[src/rtl/iir_pkg.sv]
//==============================================================================
// Module      : iir_pkg
// Description : Shared sample width, leak shift and limits for the IIR path.
// Revision    : 1.0
//==============================================================================
`default_nettype none

package iir_pkg;

  localparam int IIR_N = 15;
  localparam int IIR_K = 2;

  typedef logic signed [IIR_N-1:0] sample_t;

  localparam sample_t SAMPLE_MAX = {1'b0, {(IIR_N-1){1'b1}}};
  localparam sample_t SAMPLE_MIN = {1'b1, {(IIR_N-1){1'b0}}};

endpackage : iir_pkg

`default_nettype wire

[src/rtl/sat_clip.sv]
//==============================================================================
// Module      : sat_clip
// Description : Clips an (N+2)-bit signed value to the N-bit signed range.
// Revision    : 1.0
//==============================================================================
`default_nettype none

module sat_clip
  import iir_pkg::*;
#(
  parameter int N = IIR_N
) (
  input  logic signed [N+1:0] i_val,
  output logic signed [N-1:0] o_val,
  output logic                o_clipped
);

  localparam logic signed [N+1:0] c_MAX_EXT = {3'b000, {(N-1){1'b1}}};
  localparam logic signed [N+1:0] c_MIN_EXT = {3'b111, {(N-1){1'b0}}};

  always_comb begin
    o_val     = i_val[N-1:0];
    o_clipped = 1'b0;
    if (i_val > c_MAX_EXT) begin
      o_val     = {1'b0, {(N-1){1'b1}}};
      o_clipped = 1'b1;
    end else if (i_val < c_MIN_EXT) begin
      o_val     = {1'b1, {(N-1){1'b0}}};
      o_clipped = 1'b1;
    end
  end

endmodule : sat_clip

`default_nettype wire

[src/rtl/iir_inverse_fir.sv]
//==============================================================================
// Module      : iir_inverse_fir
// Description : Two-stage inverse of the leaky-integrator IIR, x = y - yp + (yp >>> K).
// Revision    : 1.0
//==============================================================================
`default_nettype none

module iir_inverse_fir
  import iir_pkg::*;
#(
  parameter int N = IIR_N,
  parameter int K = IIR_K
) (
  input  logic         clk,
  input  logic         reset_n,
  input  logic         clear,
  input  logic         in_valid,
  output logic         in_ready,
  input  logic [N-1:0] in_data,
  output logic         out_valid,
  input  logic         out_ready,
  output logic [N-1:0] out_data,
  output logic         sat_flag
);

  logic                r_s1_valid;
  logic [N-1:0]        r_s1_cur;
  logic [N-1:0]        r_s1_prev;
  logic [N-1:0]        r_hist;
  logic                r_out_valid;
  logic [N-1:0]        r_out_data;
  logic                r_sat_flag;

  logic                w_advance;
  logic                w_accept;
  logic signed [N+1:0] w_cur_ext;
  logic signed [N+1:0] w_prev_ext;
  logic signed [N+1:0] w_sum;
  logic signed [N-1:0] w_clip_val;
  logic                w_clipped;

  assign w_advance = ~r_out_valid | out_ready;
  assign in_ready  = w_advance & ~clear & reset_n;
  assign w_accept  = in_valid & in_ready;

  // N+2 bits covers the full range of cur - prev + (prev >>> K) without wrap.
  assign w_cur_ext  = {{2{r_s1_cur[N-1]}}, r_s1_cur};
  assign w_prev_ext = {{2{r_s1_prev[N-1]}}, r_s1_prev};
  assign w_sum      = w_cur_ext - w_prev_ext + (w_prev_ext >>> K);

  sat_clip #(.N(N)) u_sat_clip (
    .i_val     (w_sum),
    .o_val     (w_clip_val),
    .o_clipped (w_clipped)
  );

  always_ff @(posedge clk) begin
    if (!reset_n) begin
      r_s1_valid  <= 1'b0;
      r_s1_cur    <= '0;
      r_s1_prev   <= '0;
      r_hist      <= '0;
      r_out_valid <= 1'b0;
      r_out_data  <= '0;
      r_sat_flag  <= 1'b0;
    end else if (clear) begin
      r_s1_valid  <= 1'b0;
      r_out_valid <= 1'b0;
      r_hist      <= '0;
      r_sat_flag  <= 1'b0;
    end else if (w_advance) begin
      r_s1_valid  <= w_accept;
      if (w_accept) begin
        r_s1_cur  <= in_data;
        r_s1_prev <= r_hist;
        r_hist    <= in_data;
      end
      r_out_valid <= r_s1_valid;
      if (r_s1_valid) begin
        r_out_data <= w_clip_val;
        if (w_clipped) begin
          r_sat_flag <= 1'b1;
        end
      end
    end
  end

  assign out_valid = r_out_valid;
  assign out_data  = r_out_data;
  assign sat_flag  = r_sat_flag;

endmodule : iir_inverse_fir

`default_nettype wire

[config.mk]
export PLATFORM = asap7
export DESIGN_NAME = iir_inverse_fir
export DESIGN_NICKNAME = d
export VERILOG_FILES = /design/src/rtl/iir_pkg.sv /design/src/rtl/sat_clip.sv /design/src/rtl/iir_inverse_fir.sv
export SDC_FILE = /design/constraint.sdc
export NUM_CORES = 1
export LEC_CHECK = 0
export BUFFER_PORTS_ARGS = -buffer_cell BUFx2_ASAP7_75t_R
export CAP_MARGIN = 20
export CORE_MARGIN = 1
export CORE_UTILIZATION = 41
export CORNER = BC
export DETAILED_ROUTE_END_ITERATION = 7
export PLACE_DENSITY_LB_ADDON = 0.3
export SLEW_MARGIN = 20
export SYNTH_ARGS = -nofsm -noshare
export SYNTH_HDL_FRONTEND = slang
export SYNTH_SLANG_ARGS = --single-unit
[constraint.sdc]
# times in ps, capacitances in fF
create_clock -name clk -period 839 [get_ports clk]
set_clock_uncertainty 20 [all_clocks]
set_input_delay 41.95 -clock clk [delete_from_list [all_inputs] [get_ports clk]]
set_output_delay 41.95 -clock clk [all_outputs]
set_load 10 [all_outputs]
# Word-level counts from Yosys, hierarchy flattened
# Cells that the tools add are included.
# op_classes
n_reduce_logical,5
magnitude_cmp,2
n_bitwise,7
addsub,2
muxes,4
# op_table
cell,count
$mux 15,2
$add 16x13->17,1
$gt 17x15->1 const B,1
$lt 17x15->1 const B,1
$sub 15x15->16,1
$reduce_and 3->1,3
$and 1x1->1,3
$not 1->1,3
$mux 1,2
$reduce_and 2->1,1
$reduce_or 2->1,1
$or 1x1->1,1
# word_totals
ff_bits,63
output_inout_bits,18
word_cells,27

# Logic depth before layout (Yosys ltp)
# Gate-level depths: netlist (run 1).
# depth
word_depth,6
mapped_depth,13

# Hierarchy
# From an unflattened synthesis (run 1), not the netlist that was laid out.
# hier_totals
cells_unflattened,446
hier_area_um2,56.191
# by_module_without_submodules
mod,instances,area_each_um2,seq_area_each_um2,cells_per_inst
iir_inverse_fir,1,51.001,18.371,392
sat_clip,1,5.190,0.000,54

# Worst setup path before layout (run 1)
# OpenSTA, ideal clock, no wires.
# synth_timing
path_type,register to register
start,reg r_s1_prev[6]
end,"reg r_out_data[0], in the netlist out_data[0]"
required_time_ps,808.9
path_stages_with_launch,13
setup_time_ps,10.1
setup_slack_ps,484.9
t_arrival_ps,324.0
cell_sequence,DFFHQNx1 -> INVx1 -> FAx1 -> AND2x2 -> MAJx2 -> AO221x2 -> AO21x1 -> AO32x1 -> OR4x1 -> BUFx6f -> BUFx12f -> MAJx2 -> OA211x2
# synth_between
elab_chain_cells,5
word_cells_on_any_way,6
cone_classes,add/sub (2); order compare (2); mux (2)
# synth_rtl
element,line,rtl
"start, declared",iir_inverse_fir.sv:28,logic [N-1:0] r_s1_prev;
"start signal, assigned",iir_inverse_fir.sv:75,r_s1_prev <= r_hist;
$sub 15x15->16,iir_inverse_fir.sv:49,assign w_sum = w_cur_ext - w_prev_ext + (w_prev_ext >>> K);
$add 16x13->17 *,iir_inverse_fir.sv:49,
$lt 17x15->1,sat_clip.sv:27,end else if (i_val < c_MIN_EXT) begin
$mux 15,sat_clip.sv:27,
$mux 15 *,sat_clip.sv:24,if (i_val > c_MAX_EXT) begin
"end signal, assigned",iir_inverse_fir.sv:80,r_out_data <= w_clip_val;
"end, declared",iir_inverse_fir.sv:31,logic [N-1:0] r_out_data;
# Every way passes the cells marked *; elsewhere a longest branch is shown, timed or not.
# A chain may end at the register's enable or synchronous reset.

# Worst setup path in the final report (run 1)
# layout_timing
start,reg r_s1_prev[1]
end,"reg r_out_data[13], in the netlist out_data[13]"
# layout_between
elab_chain_cells,5
word_cells_on_any_way,6
cone_classes,add/sub (2); order compare (2); mux (2)
# layout_rtl
element,line
$sub 15x15->16 *,iir_inverse_fir.sv:49
$add 16x13->17 *,iir_inverse_fir.sv:49
$lt 17x15->1,sat_clip.sv:27
$mux 15,sat_clip.sv:27
$mux 15 *,sat_clip.sv:24
# Marked as above.

==> results of run 1 <==
-- final timing paths --
check / depth (start not counted) / to / start
setup / recovery: 11 / out_data[13]$_SDFFE_PN0P_ / r_s1_prev[1]$_SDFFE_PN0P_
hold / removal: 3 / r_s1_cur[7]$_SDFFE_PN0P_ / in_data[7]
setup reg to reg: 11 / out_data[13]$_SDFFE_PN0P_ / r_s1_prev[1]$_SDFFE_PN0P_
hold reg to reg: 2 / sat_flag$_SDFFE_PP0P_ / sat_flag$_SDFFE_PP0P_
-- power by group through the flow --
stage	sequential (mW)	combinational (mW)	clock, mW
2_1_floorplan	0.127	0.149	0
3_3_place_gp	0.128	0.148	0
3_5_place_dp	0.128	0.149	0
4_1_cts	0.124	0.151	0.0996
5_1_grt	0.124	0.158	0.104
6_report	0.124	0.150	0.0986
-- tightest hold or removal path, delay by kind of cell --
family          cells  cell delay [ps]
buf+inv             2               23
compound gates      1               21
-- flip-flops by register name, summed over array words and instances (netlist names) --
register    count
out_data       15
out_valid       1
r_hist         15
r_s1_cur       15
r_s1_prev      15
r_s1_valid      1
sat_flag        1
-- layer usage --
metal	GRT usage (%)	wire, um	vias up	part of all wire [%]
M2	15.1	383	1833	47
M1	-	-	1381	-
M7	0	0	-	0
M4	2.44	46	25	5.6
M6	0	0	0	0
M5	1.81	22	0	2.7
M3	10.8	369	97	45
-- cell families after synthesis --
group,Yosys count
compound gates,120
buf+inv,80
simple gates,65
flops,63
fa+ha+maj,39
xor+xnor,26
-- layout make-up --
class	instances	area, sq um	share of cell area (%)
inverters	55	2.41	4.13
flip-flops and latches	63	18.4	31.6
well taps	82	2.39	4.11
clock inverters	1	0.0729	0.125
clock buffers	15	1.92	3.31
multi-input cells	250	29.1	50.0
repair buffers	54	3.95	6.79
-- cell usage after synthesis, drive strengths merged --
cell type	count	share of area (%)
AO32	5	1.1
NOR3	1	0.31
NAND2	35	5.9
AND2	16	2.8
AO22	1	0.25
AO21	41	6.9
AOI211	1	0.34
MAJ	24	6.0
NOR2	4	0.67
AOI21	2	0.45
BUF	25	4.5
OA211	61	14
OR4	1	0.20
OR3	1	0.17
OR2	2	0.34
XOR2	18	5.5
FA	15	5.9
OA21	6	1.2
OAI21	1	0.22
AND3	5	0.84
AO221	2	0.59
INV	55	4.6
DFFHQN	63	35
XNOR2	8	2.5
==> flow_summary.ini, run 1 <==
[cts]
cts_buffer_depth = 2
postCtsSetupBuffers = 0
clk_latency_ps = 46
cts-resized-gates = 0
cts_tree = done
numCtsBuffers = 9
hold_buffers = 16
clock-sinks = 63
htreeDepth = 3
clk_pin_slew_ps = 16
cts_root_buffer = BUFx4

[detailed_routing]
wl_per_cell_um = 1.58
drt-initial-drc-count = 109
dr_total_vias = 3336
firstDrtPassIters = 3
drt.antenna.violating_nets = 0
viasPerCell = 6.42
drc = 0
detail_route.wirelength_um = 821

[cells_and_area]
layout-drive-gt1-share_pct = 46.8
finalNetCount = 468
final_cell_mix = DFFHQNx1 (63), OA211x2 (61), BUFx2 (56), INVx1 (55), AO21x1 (41)
finish.utilization_pct = 46.8
area_growth_pct = 11.5
final_common_cell = DFFHQNx1
finalInstanceArea_sq_um = 58.2
fin_cells = 520
n_antenna_cell = 0
fillerInstances = 649

[global_routing]
grt_start_max_net_pins = 47
grt_pass1_vias = 3182
grt_overflow = 0
grt_first_pass_wirelength_um = 1440
grt_usage_pct = 6.08

[worst_setup_path]
crit_type = flip-flop to flip-flop
startpoint_type = flip-flop
cp-end-kind = flip-flop
critPathMaxStageDelay_ps = 71
r2r_slack_ps = 441
crit_chain = INVx1 > FAx1 > FAx1 > INVx1 > MAJx2 > OAI21x1 > AOI21x1 > AO21x1 > AO32x1 > MAJx2 > AO32x1
path_delay_family = adder cells
arrival_ps = 422
critPathBufInv = 2
cp_slowest_cell = AO32x1
cp.required_ps = 863
worst-path-max-fanout = 16

[timing]
finalSetupTns_ps = 0
finalMaxSlewViolations = 0
relSlewSlack_pct = 47.2
worstMarginPinSlew_ps = 169
finalCritPeriodShare_pct = 47.4
hold_slack_ps = 7.90
hold_viol_final = 0
setup_ws_ps = 441
min_period_ps = 398
finalSetupViolations = 0
fmax_mhz = 2510
rsz0062_at_grt = false

[min_path]
hold_class = input port to flip-flop

[run_status]
status = finished, final reports clean

[placed_design]
place_congestion = 0.524
pre_cts_slack_ps = 436
dpl.hpwl_um = 589
place_area_sq_um = 55.0
port_buffers = 37
dp_cells = 488

[run]
cap_violations = 0

[pwr]
p_leak_nw = 39.0
switchingPower_uw = 112
power_uw = 372
p_int_uw = 260
combPwrFrac_pct = 40.3
clkPwrFrac_pct = 26.5
sw_frac_of_total_pct = 30.2
seqPwrFrac_pct = 33.2
powerDensity_nw_per_um2 = 6400
vdd_drop_max_mv = 1.97

[floorplanning]
core_area_sq_um = 124
rows = 41
die_area_sq_um = 176
start_util_pct = 42.0
ioPinCount = 38
dieWidth_um = 13.3
die_h_um = 13.3

[synth]
syn_nets = 428
syn_inst = 393
ys_seq_elements = 63
synth_compound_area_share_pct = 24.6
seq_area_frac_synth_pct = 35.2
yosys.area_share.xor_xnor_pct = 8.01
yosys.area_share.adder_pct = 11.9
avgSynthCellArea_sq_um = 0.133
ys_warn_count = 1
synth_comb_area_leader = compound AO/OA/AOI/OAI gates
syn_area_sq_um = 52.2
yosys.area_share.simple_pct = 11.2
ys_types = 29
Power figures use the tool's default switching activity.
==> inputs of run 2 (changes only) <==
Settings changed: ABC_AREA set to 1.
Clock period 839 ps to 341 ps, I/O delays scaled along.
==> run 2 against run 1 <==
Compared with the run above: hold slack worse by 6.2 ps; register-to-register slack worse by 420 ps; via count is 18% higher; non-clock buffer count is 84 higher; die area is 8.8% higher; sequential share of layout area is 5.8 points lower; flip-flop and latch count stayed put; clock power grew to 2.7 times the previous value; combinational power grew to 2.8 times the previous value; first-iteration DRC count is 37% lower; count of clock-buffer cells in the layout is 1 lower.
==> flow_summary.ini, run 2 <==
[run_status]
status = finished, final reports clean

[synth]
ys_warn_count = 1
ys_seq_elements = 63
synth_area_leaders = DFFHQNx1 (32%), AOI21x1 (15%), AO21x1 (9.4%), NAND2x1 (7.3%), FAx1 (5.3%)
synth_ff_type = DFFHQNx1
synth_compound_area_share_pct = 30.5
avgSynthCellArea_sq_um = 0.129
synth_comb_area_leader = compound AO/OA/AOI/OAI gates
yosys.area_share.adder_pct = 5.54
yosys.area_share.xor_xnor_pct = 7.84
synthArstFlopShare_pct = 0
yosys.area.top_type = DFFHQNx1
synth_most_common_cell = AOI21x1
yosys.area_share.simple_pct = 16.8
syn_area_sq_um = 57.6
synth_top_area_share_pct = 31.9
ys_top_cells_by_count = AOI21x1 (75), DFFHQNx1 (63), AO21x1 (62)
seq_area_frac_synth_pct = 31.9
syn_nets = 483
syn_inst = 448
ys_types = 31

[timing]
finalCritPeriodShare_pct = 93.7
fmax_mhz = 3130
finalSetupTns_ps = 0
rsz0062_at_grt = false
relSlewSlack_pct = 59.0
min_period_ps = 319
finalMaxSlewViolations = 0
worstMarginPinSlew_ps = 131
finalSetupViolations = 0
hold_viol_final = 0

[global_routing]
grt_start_max_net_pins = 45
grt_overflow = 0
grt_pass1_vias = 3781
grt_first_pass_wirelength_um = 1630
grt_usage_pct = 6.37

[floorplanning]
ioPinCount = 38
die_area_sq_um = 192
core_area_sq_um = 137
dieWidth_um = 13.9
die_h_um = 13.9
start_util_pct = 42.0
rows = 43

[worst_setup_path]
critPathMaxStageDelay_ps = 57
startpoint_type = flip-flop
critPathBufInv = 2
cp-end-kind = flip-flop
cp.required_ps = 358
crit_type = flip-flop to flip-flop
arrival_ps = 336
worst-path-max-fanout = 12
cp_slowest_cell = FAx1
path_delay_family = adder cells
crit_chain = INVx1 > FAx1 > XOR2x2 > NAND2x1 > NOR2x1 > NAND2x1 > NOR2x1 > OAI21x1 > AOI21x1 > INVx3 > OAI21x1 > AOI21x1

[detailed_routing]
firstDrtPassIters = 3
detail_route.wirelength_um = 929
drc = 0
drt.antenna.violating_nets = 0
viasPerCell = 5.86
wl_per_cell_um = 1.39
drt-initial-drc-count = 69
dr_total_vias = 3925

[cells_and_area]
area_growth_pct = 23.9
finalNetCount = 614
finish.utilization_pct = 52.0
final_common_cell = BUFx2
final_cell_mix = BUFx2 (104), AOI21x1 (75), DFFHQNx1 (63), AO21x1 (62), INVx1 (52)
layout-drive-gt1-share_pct = 38.2
n_antenna_cell = 0

[cts]
clk_pin_slew_ps = 18
htreeDepth = 3
numCtsBuffers = 9
clk_latency_ps = 47
cts_root_buffer = BUFx4
clock-sinks = 63
cts_tree = done
cts_buffer_depth = 2

[pwr]
p_leak_nw = 46.3
vdd_drop_max_mv = 4.20
powerDensity_nw_per_um2 = 13900

[placed_design]
dpl.hpwl_um = 725
port_buffers = 37
place_congestion = 0.545

[min_path]
hold_class = input port to flip-flop

[run]
cap_violations = 0
run 2: logic make-up after synthesis:
family	count (synthesis)
DFF	63
adders and majority gates	16
xor gates and xnor gates	28
buffers and inverters	77
and+or+nand+nor	97
AOI/OAI and AO/OA	167
run 2: worst register-to-register path, stage delays in order (launching register included):
cell,delay [ps]
DFFHQNx1,49
INVx1,15
FAx1,57
XOR2x2,34
NAND2x1,17
NOR2x1,13
NAND2x1,11
NOR2x1,11
OAI21x1,17
AOI21x1,16
INVx3,22
OAI21x1,16
AOI21x1,10
run 2: cell type report:
cell class / count / area [sq um]
clock buffers: 14 / 2.06
clock inverters: 2 / 0.175
fillers: 739 / 65.9
inverters: 59 / 2.76
multi-input cells: 308 / 35.0
flip-flops and latches: 63 / 18.4
well taps: 86 / 2.51
repair buffers: 138 / 10.6
run 2: worst paths after layout:
path | startpoint | to | slack [ps] | depth (start not counted)
min | in_data[8] | r_s1_cur[8]$_SDFFE_PN0P_ | 2 | 6
max reg2reg | r_s1_prev[8]$_SDFFE_PN0P_ | out_data[12]$_SDFFE_PN0P_ | 22 | 12
max | r_s1_prev[8]$_SDFFE_PN0P_ | out_data[12]$_SDFFE_PN0P_ | 22 | 12
min reg2reg | sat_flag$_SDFFE_PP0P_ | sat_flag$_SDFFE_PP0P_ | 16 | 1
run 2: repair_timing:
| item | 4_1_cts | 5_1_grt |
|---|---|---|
| hold buffers | 65 | 2 |
| setup buffers | 5 | 7 |
| gates cloned | 0 | 0 |
| gates resized for setup | 0 | 1 |
| pin swaps | 4 | 6 |
| hold endpoints to repair | 46 | 3 |
| setup endpoints to repair | 14 | 14 |
run 2: report_power, final:
group / internal, mW / switching (mW)
Clock: 0.159 / 0.108
Combinational: 0.188 / 0.238
Sequential: 0.291 / 0.00749
Total: 0.639 / 0.353
run 2: per-stage QoR:
step / hold slack (ps) / setup WS [ps] / cell area, sq um / cells / total power [mW]
6_report: 1.67 / 21.5 / 71.4 / 670 / 0.991
5_1_grt: 0.218 / 5.05 / 71.4 / 670 / 1.02
4_1_cts: 0.131 / 0.816 / 70.6 / 661 / 0.993
3_5_place_dp: 16.7 / -13.8 / 63.2 / 575 / 0.716
3_3_place_gp: 16.4 / -8.05 / 63.2 / 575 / 0.713
2_1_floorplan: 5.25 / -3.33 / 57.7 / 448 / 0.668
run 2: per-layer routing:
layer | track usage (%) | wire length (um)
M2 | 14.6 | 406
M3 | 12.4 | 439
M4 | 2.40 | 64
M5 | 1.69 | 19
M6 | 0 | 0
M7 | 0 | 0
==> inputs of run 3 (changes only) <==
Settings changed: CAP_MARGIN 20 to 10, RECOVER_POWER set to 100.
==> run 3 against run 2 <==
Compared with the run above: first-iteration DRC count unchanged; critical path depth up 1; critical endpoint is now out_data[2]$_SDFFE_PN0P_; non-clock buffer count is the same; critical path type unchanged.
==> flow_summary.ini, run 3 (synthesis results as in run 2) <==
[run_status]
status = finished, final reports clean

[cts]
numCtsBuffers = 9
cts_buffer_depth = 2
clk_pin_slew_ps = 18
htreeDepth = 3
clock-sinks = 63
clk_latency_ps = 47
cts_root_buffer = BUFx4
cts_tree = done

[pwr]
powerDensity_nw_per_um2 = 13900
combPwrFrac_pct = 42.9
clkPwrFrac_pct = 26.9
sw_frac_of_total_pct = 35.6
switchingPower_uw = 353
vdd_drop_max_mv = 4.07
seqPwrFrac_pct = 30.2
p_leak_nw = 46.2
p_int_uw = 637

[floorplanning]
die_area_sq_um = 192
die_h_um = 13.9
rows = 43
dieWidth_um = 13.9
start_util_pct = 42.0
ioPinCount = 38
core_area_sq_um = 137

[detailed_routing]
wl_per_cell_um = 1.39
dr_total_vias = 3925
firstDrtPassIters = 3
drt.antenna.violating_nets = 0
detail_route.wirelength_um = 929
drt-initial-drc-count = 69
drc = 0
viasPerCell = 5.86

[timing]
relSlewSlack_pct = 59.0
rsz0062_at_grt = false
finalCritPeriodShare_pct = 94.2
finalSetupViolations = 0
hold_viol_final = 0
finalMaxSlewViolations = 0
min_period_ps = 321
setup_ws_ps = 19.7
worstMarginPinSlew_ps = 131
fmax_mhz = 3110

[placed_design]
place_area_sq_um = 63.2
pre_cts_slack_ps = -13.8
place_congestion = 0.545
dpl.hpwl_um = 725
port_buffers = 37

[run]
cap_violations = 0

[worst_setup_path]
critPathMaxStageDelay_ps = 57
arrival_ps = 334
cp.required_ps = 353
cp_slowest_cell = FAx1
worst-path-max-fanout = 5
crit_type = flip-flop to flip-flop
cp-end-kind = flip-flop
startpoint_type = flip-flop
r2r_cells = 13
crit_chain = INVx1 > FAx1 > XOR2x2 > AND2x4 > NAND2x1 > NOR2x1 > OAI21x1 > NAND2x2 > INVx3 > BUFx2 > AOI21x1 > NAND2x1 > AOI21x1

[cells_and_area]
area_growth_pct = 23.8
finalNetCount = 614
finalInstanceArea_sq_um = 71.4
final_cell_mix = BUFx2 (107), AOI21x1 (75), DFFHQNx1 (63), AO21x1 (62), INVx1 (52)
layout-drive-gt1-share_pct = 38.2
final_common_cell = BUFx2
n_antenna_cell = 0

[global_routing]
grt_pass1_vias = 3781
grt_start_max_net_pins = 45
grt_usage_pct = 6.37
grt_first_pass_wirelength_um = 1630
grt_overflow = 0

[min_path]
min_path_cells = 6
hold_class = input port to flip-flop
-- run 3: changes by cell type in the layout (fill, tap and decap cells not counted) --
cell,before,now
BUFx3,34,31
BUFx2,104,107
-- run 3: through the flow --
step                instances  hold WS [ps]  utilization (%)  total power, mW  TNS, ps
finish                    670          1.66             52.0            0.990        0
global placement          575          16.4             46.0            0.713    -86.4
detailed placement        575          16.7             46.0            0.716     -162
CTS                       661         0.131             51.4            0.993        0
floorplan                 448          5.25                -            0.668    -31.5
global route              670         0.218             52.0             1.02        0
-- run 3: worst max-delay path: cells and delay by family, from the launching register on --
kind / cells / cell delay [ps]
fa+ha+maj: 1 / 57
flops: 1 / 49
simple gates: 5 / 61
xor+xnor: 1 / 40
compound gates: 3 / 35
buf+inv: 3 / 42
-- run 3: final timing paths --
path | to | slack (ps) | start
worst max-delay path | out_data[2]$_SDFFE_PN0P_ | 20 | r_s1_prev[8]$_SDFFE_PN0P_
worst min-delay path | r_s1_cur[8]$_SDFFE_PN0P_ | 2 | in_data[8]
worst max register to register | out_data[2]$_SDFFE_PN0P_ | 20 | r_s1_prev[8]$_SDFFE_PN0P_
worst min register to register | sat_flag$_SDFFE_PP0P_ | 16 | sat_flag$_SDFFE_PP0P_
-- run 3: layout make-up --
class | instances | area [sq um]
Clock inverter | 2 | 0.175
Sequential cell | 63 | 18.4
Fill cell | 740 | 65.9
Inverter | 59 | 2.76
Clock buffer | 14 | 2.06
Timing Repair Buffer | 138 | 10.5
Tap cell | 86 | 2.51
Multi-Input combinational cell | 308 | 35.0
-- run 3: layer usage --
metal	global-route usage [%]	routed length (um)
M5	1.69	19
M2	14.6	406
M3	12.4	439
M7	0	0
M4	2.40	64
M6	0	0
-- run 3: repair_timing --
item | 4_1_cts | 5_1_grt
gates resized for setup | 0 | 1
endpoints found under the hold margin | 46 | 3
hold buffers | 65 | 2
setup buffers | 5 | 7
pin swaps | 4 | 6
endpoints found under the setup margin | 14 | 14
-- run 3: power groups by stage --
stage | combinational [mW] | sequential, mW | clock [mW]
after global routing | 0.445 | 0.299 | 0.279
final | 0.425 | 0.299 | 0.266
after floorplan | 0.358 | 0.310 | 0
after global placement | 0.404 | 0.309 | 0
after detailed placement | 0.407 | 0.309 | 0
after CTS | 0.423 | 0.299 | 0.270
